### src/rtl/sm3_msg_expand_ctrl.sv
// sm3_msg_expand_ctrl
// Sequences SM3 message expansion for one 512-bit block: loads W0..W15 into a
// 16-word sliding window, then streams (Wj, W'j) round pairs to the compression
// engine. W16 and later words are generated into the window one per accepted pair.
module sm3_msg_expand_ctrl #(
    parameter int ROUNDS = 64
) (
    input  logic        clk,
    input  logic        rst,
    input  logic [31:0] din,
    input  logic        din_valid,
    output logic        din_ready,
    output logic [31:0] w_out,
    output logic [31:0] wp_out,
    output logic [5:0]  w_idx,
    output logic        w_valid,
    input  logic        w_ready,
    output logic        busy,
    output logic        done
);

    typedef enum logic [1:0] {
        IDLE = 2'd0,
        LOAD = 2'd1,
        RUN  = 2'd2
    } state_t;

    localparam logic [5:0] LAST_IDX = 6'(ROUNDS - 1);

    state_t      state;
    state_t      state_nxt;
    logic [5:0]  cnt;
    logic [5:0]  cnt_nxt;
    logic        done_q;
    logic        done_nxt;
    logic        shift_in;
    logic        shift_gen;
    logic [31:0] win [16];
    logic [31:0] gen_word;

    function automatic logic [31:0] rotl(input logic [31:0] x, input int unsigned n);
        return (x << n) | (x >> (32 - n));
    endfunction

    function automatic logic [31:0] p1(input logic [31:0] x);
        return x ^ rotl(x, 15) ^ rotl(x, 23);
    endfunction

    // W(j+16) from the current window, where win[k] holds W(j+k)
    always_comb begin
        gen_word = p1(win[0] ^ win[7] ^ rotl(win[13], 15)) ^ rotl(win[3], 7) ^ win[10];
    end

    // Next-state logic: word capture in IDLE/LOAD, pair handshakes in RUN
    always_comb begin
        state_nxt = state;
        cnt_nxt   = cnt;
        done_nxt  = 1'b0;
        shift_in  = 1'b0;
        shift_gen = 1'b0;
        case (state)
            IDLE: begin
                if (din_valid) begin
                    shift_in  = 1'b1;
                    cnt_nxt   = 6'd1;
                    state_nxt = LOAD;
                end
            end
            LOAD: begin
                if (din_valid) begin
                    shift_in = 1'b1;
                    if (cnt == 6'd15) begin
                        cnt_nxt   = 6'd0;
                        state_nxt = RUN;
                    end else begin
                        cnt_nxt = cnt + 6'd1;
                    end
                end
            end
            RUN: begin
                if (w_ready) begin
                    shift_gen = 1'b1;
                    if (cnt == LAST_IDX) begin
                        cnt_nxt   = 6'd0;
                        done_nxt  = 1'b1;
                        state_nxt = IDLE;
                    end else begin
                        cnt_nxt = cnt + 6'd1;
                    end
                end
            end
            default: begin
                state_nxt = IDLE;
                cnt_nxt   = 6'd0;
            end
        endcase
    end

    // Control registers: state, word/round counter and the done pulse
    always_ff @(posedge clk or posedge rst) begin
        if (rst) begin
            state  <= IDLE;
            cnt    <= 6'd0;
            done_q <= 1'b0;
        end else begin
            state  <= state_nxt;
            cnt    <= cnt_nxt;
            done_q <= done_nxt;
        end
    end

    // Sliding window: shifts down on every captured or generated word
    always_ff @(posedge clk or posedge rst) begin
        if (rst) begin
            for (int k = 0; k < 16; k++) begin
                win[k] <= 32'd0;
            end
        end else if (shift_in || shift_gen) begin
            for (int k = 0; k < 15; k++) begin
                win[k] <= win[k + 1];
            end
            win[15] <= shift_in ? din : gen_word;
        end
    end

    // Outputs are decoded from registers; din_ready is held low while reset is applied
    always_comb begin
        din_ready = !rst && (state == IDLE || state == LOAD);
        w_valid   = (state == RUN);
        w_out     = (state == RUN) ? win[0] : 32'd0;
        wp_out    = (state == RUN) ? (win[0] ^ win[4]) : 32'd0;
        w_idx     = (state == RUN) ? cnt : 6'd0;
        busy      = (state == LOAD) || (state == RUN);
        done      = done_q;
    end

endmodule

### config.mk
export PLATFORM = ihp-sg13g2
export DESIGN_NAME = sm3_msg_expand_ctrl
export DESIGN_NICKNAME = d
export VERILOG_FILES = /design/src/rtl/sm3_msg_expand_ctrl.sv
export SDC_FILE = /design/constraint.sdc
export NUM_CORES = 1
export LEC_CHECK = 0
export BUFFER_PORTS_ARGS = -buffer_cell sg13g2_buf_2
export CORE_MARGIN = 18
export CORE_UTILIZATION = 35
export DETAILED_ROUTE_END_ITERATION = 8
export PLACE_DENSITY = 0.54
export REMOVE_ABC_BUFFERS = 1
export SLEW_MARGIN = 20
export SYNTH_ARGS = -nofsm -noshare
export SYNTH_HDL_FRONTEND = slang
export SYNTH_SLANG_ARGS = --single-unit
### constraint.sdc
create_clock -name clk -period 24.7 [get_ports clk]
set_clock_uncertainty 0.05 [all_clocks]
set_input_delay 1.235 -clock clk [delete_from_list [all_inputs] [get_ports clk]]
set_output_delay 1.235 -clock clk [all_outputs]
set_load 0.01 [all_outputs]
* After elaboration in Yosys (flattened, before gate mapping) *
Index checks and enable logic that the tools add are counted.
Widths: inputs -> output; s select.

storage, ports and cells
  register bits after elaboration = 521
  output and inout port bits = 74

cells by class
  mux-type cells = 23
  equal/unequal tests = 9
  bitwise operators = 11
  add/sub/neg operators = 1
  reductions and logical operators = 9

operator list
  operator             number
  $xor 32x32->32       7
  $mux 32              3
  $or 32x15->32        2
  $mux 6               6
  $or 32x23->32        1
  $or 32x7->32         1
  $pmux 6 s3           1
  $mux 2               5
  $mux 1               7
  $add 6x1->6 const B  1
  $eq 6x4->1 const B   1
  $eq 6x6->1 const B   1
  $ne 2x2->1 const B   3
  $pmux 2 s3           1
  $reduce_and 5->1     1
  $ne 2x1->1 const B   2
  $logic_or 1x1->1     3
  $reduce_and 3->1     1
  $eq 2x1->1 const B   1
  $eq 2x2->1 const B   1
  $logic_not 2->1      1
  $reduce_or 2->1      1
  $logic_and 1x1->1    1
  $logic_not 1->1      1

* Depth between registers and ports, before layout *
Gate-level depths: netlist of the first run.

  word-level depth = 8
  gate-level depth with buffers = 10
  mapped depth without buffers = 6

* Least setup slack after synthesis of the first run *
Ideal clock, no wire load.

  path type = input-to-output
  start point = in rst
  end point = out din_ready
  data arrival time = 1,317 ps
  data required time = 23,415 ps
  setup slack = 22,098 ps
  buffers on the path = 0
  cell stages on the path = 1
  cell sequence = nor2_1

between the ends
  cells in the longest elaborated chain, start to end = 2

ends and longest elaborated chain
  what               RTL line  text
  start, declared    9         input logic rst,
  $logic_not 1->1    128       din_ready = !rst && (state == IDLE || state == LOAD);
  $logic_and 1x1->1  128
  end, declared      12        output logic din_ready,

No other way between the ends.

* Worst setup path in the final report of the first run *
  start point = in din_valid
  end point = reg win[236] (netlist bit)

between the ends
  cells in the longest elaborated chain, start to end = 3

ends and longest elaborated chain
  what                           RTL line  text
  start, declared                11        input logic din_valid,
  $mux 1                         63, 70
  $mux 1                         -
  $logic_or 1x1->1               118       end else if (shift_in || shift_gen) begin
  end signal, assigned by index  120       win[k] <= win[k + 1];
  end, declared                  38        logic [31:0] win [16];

No other way between the ends.
A chain may end at the register's enable or synchronous reset.

==> flow_summary.ini, run 1 <==
[outcome]
status = finished with violations
violations = fanout limit

[sta]
setup_viol = 0
setup-tns-final_ns = 0
post-route-period-util_pct = 12.5
worst_pin_slew_ns = 0.545
rsz0062_at_grt = false
finalWorstPathRequiredPeriod_ns = 3.10
final_hold_viol_count = 0
maxSlewViolCount = 0
setup_ws_ns = 21.60
max_freq_mhz = 323
drv_fanout = 1
slew_headroom_pct = 78.2

[yosys]
ys_warn_count = 1
synth.top_cell.area_share_pct = 60.6
ys.flop_type = dfrbpq_1
syn_inst = 1604
yosysMostFrequentCell = dfrbpq_1
ys_seq_area_share_pct = 60.6
syn_avg_cell_area_um2 = 26.3
yosys-top-cells-count = dfrbpq_1 (521), mux2_1 (505), xnor2_1 (193)
synth_area_um2 = 42100
synth.area.top_cells = dfrbpq_1 (61%), mux2_1 (22%), xnor2_1 (6.6%)
ys_types = 26
yosysTopAreaCell = dfrbpq_1
ys_ff_latch = 521

[floorplan]
die_w_um = 383
chipHeight_um = 383
nWellTaps = 0
initial_utilization_pct = 35.3
io_pins = 110
core_area_um2 = 119000
fp.dieArea_um2 = 147000
rows = 91

[place]
placed_cell_area_um2 = 42300
io_buffers = 109
place.gp.congestion = 0.476
dpl_worst_slack_ns = 21.20
dp_hpwl_um = 53400

[worst_setup_path]
rr_startpoint = state[1]
r2r_cells = 11
endpoint_kind = flip-flop
cp.required_ns = 24.86
critical_path_class = in2reg
cp_cell_sequence = buf_2, nor2b_1, a21oi_2, buf_1, buf_1, buf_1, buf_1, buf_1, buf_1, buf_1, mux2_1
cpPeakStageDelay_ns = 0.23
cp-start-kind = input pin
reg2reg_slack_ns = 22.07
path_depth = 11
r2r_end = win[236]
crit_path_max_fanout = 8
crit_slowest_cell = buf_1
cp_top_family = buffers and inverters
critPathBufInv = 8
critPathArrivalTime_ns = 3.26
crit_top_cell = buf_1

[power_and_ir_drop]
leakagePower_nw = 4900
comb_power_share_pct = 22.6
pwr-share-clk_pct = 24.0
peakVddDrop_v = 0.00248
internal_power_mw = 2.71
finalPower_mw = 3.51
switching_share_pct = 22.8
power.density_nw_per_um2 = 75.0
switchingPower_uw = 801
pwr-share-seq_pct = 53.4

[hold_path]
whs_path_depth = 1
hold_class = reg2reg
min_to = win[174]
hold_start = win[142]

[clocking]
cts-resized-gates = 0
cts_tree = done
htree_levels = 4
numCtsBuffers = 83
clock-sinks = 521
cts_setup_buffers = 0
clk_latency_ns = 0.34
cts_max_path_buffers = 3
ctsHoldBuffers = 0
ctsRootBufferMaster = buf_16
clk_pin_slew_ns = 0.02

[grt]
grt_pass1_vias = 13900
metal2_usage_pct = 14.2
grt_max_degree = 17
busiest_layer = Metal2
antenna_found_initial = 0
gr-total-overflow = 0
metal3_usage_pct = 11.1
grt_use_metal4_pct = 0
grt_pass1_wl_um = 106000
track_usage_pct = 6.27

[route]
drt-total-wl_um = 70200
ant_nets = 0
wl_per_cell_um = 37.2
vias_per_cell = 6.43
drt-initial-drc-count = 429
vias = 12100
dr.pass1.iters = 6
drc = 0

[cells_and_area]
drive_above_1_share_pct = 11.1
final_area_um2 = 46800
fillCellCount = 6938
area_growth_pct = 11.1
final-seq-area_um2 = 25500
antennaDiodeCount = 0
nets = 1909
multi_input_area_um2 = 14400

[run]
drv_cap = 0
==> worst reg2reg max path: cells and delay by family (launching register included) <==
| family | cells | stage delay (ns) |
|---|---|---|
| AOI/OAI and AO/OA | 1 | 0.15 |
| buffers and inverters | 8 | 1.59 |
| DFF | 1 | 0.20 |
| muxes | 1 | 0.20 |
| and+or+nand+nor | 1 | 0.32 |
==> cell usage in the layout (no fill, tap or decap), types with 2 or more instances in the layout <==
master    instances
nand2_1          54
o21ai_1          61
nand4_1           2
inv_1             4
xor2_1           36
nand2b_1          4
dfrbpq_1        521
and2_1           37
a22oi_1           8
nor3_1            2
buf_16           98
buf_2           109
nor2_1           42
nand3_1           4
buf_1           198
mux2_1          505
a21oi_1           3
xnor2_1         193
==> logic make-up (layout without fill, tap and decap cells) <==
group,Yosys count,count (layout),share of synthesized area [%]
mux,505,505,21.7
simple gates,147,147,2.77
compound gates,75,75,1.68
xor+xnor,229,229,7.89
flops,521,521,60.6
buf+inv,127,410,5.33
==> power by group through the flow <==
stage	clock network [mW]	registers (mW)	logic, mW
2_1_floorplan	0	1.84	0.862
3_3_place_gp	0	1.89	0.793
3_5_place_dp	0	1.89	0.803
4_1_cts	0.848	1.89	0.807
5_1_grt	0.878	1.92	0.881
6_report	0.843	1.88	0.792
==> flip-flops by register name, indices dropped and copies added (netlist names) <==
signal and flops:
state 2, win 512, cnt 6, done 1
==> worst max path at each step <==
stage	start	endpoint	slack, ns
2_1_floorplan	rst	cnt[0]	14.46
3_3_place_gp	din_valid	win[332]	21.26
3_5_place_dp	din_valid	win[364]	21.20
4_1_cts	state[1]	wp_out[29]	21.42
5_1_grt	state[1]	wp_out[29]	21.29
6_report	din_valid	win[236]	21.60
==> final cells by class <==
cell class / count / area share (%)
Clock buffer: 98 / 9.50
Inverter: 4 / 0.0737
Timing Repair Buffer: 307 / 5.18
Sequential cell: 521 / 54.5
Multi-Input combinational cell: 956 / 30.7
Clock inverter: 1 / 0.0116
==> layer usage <==
layer | wire length [um] | vias up
Metal3 | 34200 | 39
Metal1 | - | 6455
Metal5 | 0 | -
Metal4 | 159 | 0
Metal2 | 35800 | 5647
==> per-stage QoR <==
step / hold slack, ns / util, % / std cells
global route: 0.256 / 39.3 / 1887
global placement: 0.254 / 35.5 / 1788
CTS: 0.245 / 39.3 / 1887
finish: 0.256 / 39.3 / 1887
floorplan: 0.234 / - / 1481
detailed placement: 0.254 / 35.5 / 1788
Power figures use the tool's default switching activity.
==> inputs of run 2 (changes only) <==
- clock period: 24.7 -> 3 ns (I/O delays scaled with it)
==> run 2 against run 1 <==
Net effect: the run still ends with fanout limit unresolved; first-iteration DRC count is 0.47% higher; sequential power grew to 8.2 times the previous value; utilization up 0.28 points; setup slack worse by 21 ns; final area is 0.71% higher; cell count up 1.2%; clock power rose to 8.2 times the previous value; sequential share of layout area shrank 0.38 points; critical path depth shrank 6; non-clock buffer count increased by 22; total power grew to 8.2 times the previous value; largest power group unchanged.
==> flow_summary.ini, run 2 (synthesis gave the netlist of run 1 again) <==
[grt]
track_usage_pct = 6.24
grt_pass1_wl_um = 106000
grt_pass1_vias = 14100
gr-total-overflow = 0
grt_max_degree = 17
antenna_found_initial = 0

[route]
vias_per_cell = 6.37
drt-total-wl_um = 69500
drt-initial-drc-count = 431
vias = 12200
ant_nets = 0
dr.pass1.iters = 4
wl_per_cell_um = 36.4
drc = 0

[cells_and_area]
final_common_cell = dfrbpq_1
reg.largest.list = win: 512 flops, cnt: 6 flops, state: 2 flops
regMostFlops = win
drive_above_1_share_pct = 11.7
fin_util_pct = 39.5
final_area_um2 = 47100
fillCellCount = 6934
area_growth_pct = 11.9
nets = 1931
antennaDiodeCount = 0
largest_reg_flops = 512
final_cells = 1909
layout_common_cells = dfrbpq_1 (521), mux2_1 (505), xnor2_1 (193), buf_1 (193), buf_2 (121)

[place]
io_buffers = 109
placed_cell_area_um2 = 42500
dp_hpwl_um = 53200
dpl_worst_slack_ns = 1.03
place.gp.congestion = 0.477
placed_cells = 1797

[power_and_ir_drop]
switching_share_pct = 22.8
pwr-share-seq_pct = 53.5
internal_power_mw = 22.3
peakVddDrop_v = 0.00704
switchingPower_mw = 6.59
comb_power_share_pct = 22.7
leakagePower_nw = 4890
finalPower_mw = 28.9
pwr-share-clk_pct = 23.9
power.density_nw_per_um2 = 613

[worst_setup_path]
reg2reg_slack_ns = 1.07
cp_cell_sequence = nand2b_1, buf_1, buf_1, nand2_1, buf_2
critical_path_class = reg2out
crit_top_cell = buf_1
crit_path_max_fanout = 8
critPathBufInv = 3
endpoint_kind = primary output
cp_top_family = buffers and inverters
r2r_cells = 8
r2r_end = win[395]
cp.required_ns = 2.80
cpPeakStageDelay_ns = 0.31
cp-start-kind = flip-flop
critPathArrivalTime_ns = 1.74
rr_startpoint = state[1]
crit_slowest_cell = buf_1
path_depth = 5

[sta]
setup-tns-final_ns = 0
whs_ns = 0.0783
max_freq_mhz = 516
slew_headroom_pct = 84.1
worst_pin_slew_ns = 0.400
drv_fanout = 1
maxSlewViolCount = 0
setup_ws_ns = 1.06
rsz0062_at_grt = false
post-route-period-util_pct = 64.6
final_hold_viol_count = 0
setup_viol = 0
finalWorstPathRequiredPeriod_ns = 1.94

[outcome]
status = finished with violations
violations = fanout limit

[clocking]
clk_pin_slew_ns = 0.02
cts-resized-gates = 0
numCtsBuffers = 83
clock-sinks = 521
ctsRootBufferMaster = buf_16
cts_max_path_buffers = 3
clk_latency_ns = 0.33
htree_levels = 4
cts_tree = done

[floorplan]
nWellTaps = 0
die_w_um = 383
rows = 91
initial_utilization_pct = 35.3
chipHeight_um = 383
core_area_um2 = 119000
fp.dieArea_um2 = 147000
io_pins = 110

[hold_path]
hold_class = in2reg
whs_path_depth = 4
hold_start = din[30]
min_to = win[30]

[run]
drv_cap = 0
-- run 2: changes by cell type in the layout (fill, tap and decap cells not counted) --
cell / change
dlygate4sd3_1: +13
buf_2: +12
buf_1: -5
buf_8: +2
-- run 2: area by class of cell --
cell class	instances	area [um^2]	area share (%)
clock inverter	1	5.44	0.0115
clock buffer	98	4450	9.43
timing repair buffer	329	2760	5.85
inverter	4	34.5	0.0731
sequential	521	25500	54.2
multi-input combinational	956	14400	30.5
-- run 2: worst max-delay path by stage --
| stage | startpoint | end | slack (ns) |
|---|---|---|---|
| detailed placement | state[1] | win[363] | 1.03 |
| global route | state[1] | w_idx[4] | 0.80 |
| floorplan | state[1] | win[100] | -6.76 |
| finish | state[1] | busy | 1.06 |
| CTS | state[1] | w_idx[4] | 0.93 |
| global placement | state[1] | win[483] | 1.12 |
-- run 2: power groups by stage --
stage / sequential [mW] / combinational (mW) / clock [mW]
after floorplan: 15.2 / 7.10 / 0
after global placement: 15.6 / 6.51 / 0
after CTS: 15.6 / 6.65 / 6.99
after detailed placement: 15.6 / 6.58 / 0
final: 15.4 / 6.54 / 6.90
after global routing: 15.8 / 7.24 / 7.24
-- run 2: per-layer routing --
| metal | GRT usage (%) | routed length, um | up-vias |
|---|---|---|---|
| Metal4 | 0 | 157 | 0 |
| Metal1 | - | - | 6508 |
| Metal2 | 14.2 | 35400 | 5630 |
| Metal3 | 11.0 | 33900 | 26 |
| Metal5 | 0 | 0 | - |
-- run 2: timing repair --
| action | 4_1_cts | 5_1_grt |
|---|---|---|
| setup buffers | 0 | 0 |
| hold endpoints to repair | 13 | 0 |
| hold buffers | 13 | 0 |
-- run 2: tightest hold or removal path: cells and delay by family --
kind / cells / cell delay, ns
muxes: 1 / 0.09
AOI/OAI and AO/OA: 2 / 0.09
buffers and inverters: 1 / 0.07
==> inputs of run 3 (changes only) <==
- ABC_AREA: unset -> 1
- PLACE_DENSITY: 0.54 -> 0.56
- clock period: 3 -> 1.6 ns (I/O delays scaled with it)
==> run 3 against run 2 <==
Net effect: the flow still finishes with violations (fanout limit); largest power group unchanged; first-iteration DRC count grew 56%; wire length up 14%; die area is 6.1% higher; clock power increased by 88%; via count grew 32%.
==> flow_summary.ini, run 3 <==
[grt]
track_usage_pct = 6.69
gr-total-overflow = 0
grt_pass1_wl_um = 122000
grt_max_degree = 17
antenna_found_initial = 0
grt_pass1_vias = 17400

[run]
drv_cap = 0

[floorplan]
die_w_um = 394
io_pins = 110
rows = 94
nWellTaps = 0
fp.dieArea_um2 = 156000
chipHeight_um = 394
initial_utilization_pct = 35.3
core_area_um2 = 127000

[route]
wl_metal2_um = 42300
drt-initial-drc-count = 673
dr_wl_metal4_um = 909
vias_per_cell = 6.01
drt-total-wl_um = 79000
wl_metal3_um = 35800
dr.pass1.iters = 5
ant_nets = 0
vias = 16100
drc = 0
wl_per_cell_um = 29.5

[yosys]
syn_inst = 2257
syn_avg_cell_area_um2 = 19.9
ys_ff_latch = 521
yosys-top-cells-count = dfrbpq_1 (521), nand2_1 (314), mux2_1 (292)
ys_seq_area_share_pct = 56.8
yosysTopAreaCell = dfrbpq_1
synth.area.top_cells = dfrbpq_1 (57%), mux2_1 (12%), nand2_1 (5.1%)
synth.top_cell.area_share_pct = 56.8
yosysMostFrequentCell = dfrbpq_1
ys_types = 30
synth_area_um2 = 45000
ys.flop_type = dfrbpq_1
ys_warn_count = 1

[sta]
setup_ws_ns = 0.138
slew_headroom_pct = 86.8
maxSlewViolCount = 0
whs_ns = 0.0352
post-route-period-util_pct = 91.4
max_freq_mhz = 684
drv_fanout = 1
rsz0062_at_grt = false
finalWorstPathRequiredPeriod_ns = 1.46
worst_pin_slew_ns = 0.331
final_hold_viol_count = 0
setup_viol = 0

[worst_setup_path]
critPathArrivalTime_ns = 1.63
critical_path_class = reg2reg
cp-start-kind = flip-flop
r2r_cells = 9
cp.required_ns = 1.77
endpoint = win[19]
reg2reg_slack_ns = 0.14
rr_startpoint = state[1]
r2r_end = win[19]
setup.worst_path.start = state[1]
crit_path_max_fanout = 8
endpoint_kind = flip-flop

[cells_and_area]
layout_common_cells = dfrbpq_1 (520), nand2_1 (314), mux2_1 (292)
final_common_cell = dfrbpq_1
largest_reg_flops = 512
area_growth_pct = 13.7
reg.largest.list = win: 512 flops, cnt: 6 flops, state: 2 flops
drive_above_1_share_pct = 17.4
regMostFlops = win
nets = 2700
antennaDiodeCount = 0

[clocking]
clock-sinks = 521
numCtsBuffers = 83
cts_max_path_buffers = 3
clk_pin_slew_ns = 0.03
ctsRootBufferMaster = buf_16
htree_levels = 4
cts_tree = done
clk_latency_ns = 0.34

[outcome]
status = finished with violations
violations = fanout limit

[power_and_ir_drop]
power.density_nw_per_um2 = 1190
leakagePower_nw = 5130
peakVddDrop_v = 0.0207

[place]
dp_hpwl_um = 61700
dpl_worst_slack_ns = -0.475
place.gp.congestion = 0.467
io_buffers = 109

[hold_path]
hold_class = in2reg
run 3: cell types whose count changed in the layout (fill, tap and decap cells not counted), moves of 35 or more:
cell / change
buf_2: +43
nand2b_1: +58
inv_1: +160
nand2_2: +129
xnor2_1: -120
o21ai_1: +54
and2_1: -36
buf_1: +35
a21oi_1: +134
nor2_1: +77
mux2_1: -213
nand3_1: +124
nand2_1: +260
run 3: through the flow:
step / setup TNS (ns) / area, um^2 / cells / utilization [%] / total power [mW]
2_1_floorplan: -6768.85 / 42100 / 2115 / - / 42.5
3_3_place_gp: -0.0297 / 46000 / 2541 / 36.2 / 47.5
3_5_place_dp: -44.20 / 46100 / 2545 / 36.2 / 48.0
4_1_cts: 0 / 51100 / 2676 / 40.1 / 61.3
5_1_grt: 0 / 51100 / 2678 / 40.2 / 64.3
6_report: 0 / 51100 / 2678 / 40.2 / 60.9
run 3: routing by layer:
metal	track usage [%]	part of all wire, %
Metal5	0	0
Metal4	0.0566	1.2
Metal3	11.2	45
Metal2	16.0	54
run 3: power breakdown:
part           switching, mW  total (mW)  internal (mW)
Sequential              2.79        29.4           26.6
Clock                   4.12        13.0           8.88
Combinational           9.59        18.5           8.92
Total                   16.5        60.9           44.4
run 3: worst min path at each step:
stage               startpoint       end  cells after the start
finish                 din[14]   win[14]                      5
global route            din[2]    win[2]                      5
CTS                     din[2]    win[2]                      5
detailed placement    win[451]  win[483]                      2
global placement      win[465]  win[497]                      2
floorplan              w_ready      done                      2
run 3: area by class of cell:
cell class / instances / area (um^2)
Fill cell: 7646 / 76100
Sequential cell: 521 / 25500
Multi-Input combinational cell: 1417 / 15600
Inverter: 177 / 1040
Timing Repair Buffer: 464 / 4520
Clock inverter: 1 / 5.44
Clock buffer: 98 / 4450
run 3: what timing repair did:
action	4_1_cts	5_1_grt
gates resized for setup	12	7
pin swaps	2	0
hold endpoints to repair	29	0
setup endpoints to repair	230	33
cloned	0	0
hold buffers	29	0
setup buffers	3	2
run 3: critical path, stage by stage (launching register included):
cell	delay, ns
dfrbpq_2	0.22
buf_1	0.09
nor2_2	0.06
buf_8	0.10
buf_1	0.12
buf_1	0.20
buf_1	0.27
a21oi_1	0.14
nand2_2	0.05
nand2_1	0.05
run 3: kinds of logic (layout without fill, tap and decap cells):
logic type             count (synthesis)  count (layout)  share of synthesized area, %
XOR/XNOR                              96              96                          3.10
buffers and inverters                319             740                          8.58
multiplexers                         296             296                          12.0
flip-flops                           521             521                          56.8
AO/OA/AOI/OAI                        259             259                          5.26
AND/OR/NAND/NOR                      766             766                          14.3
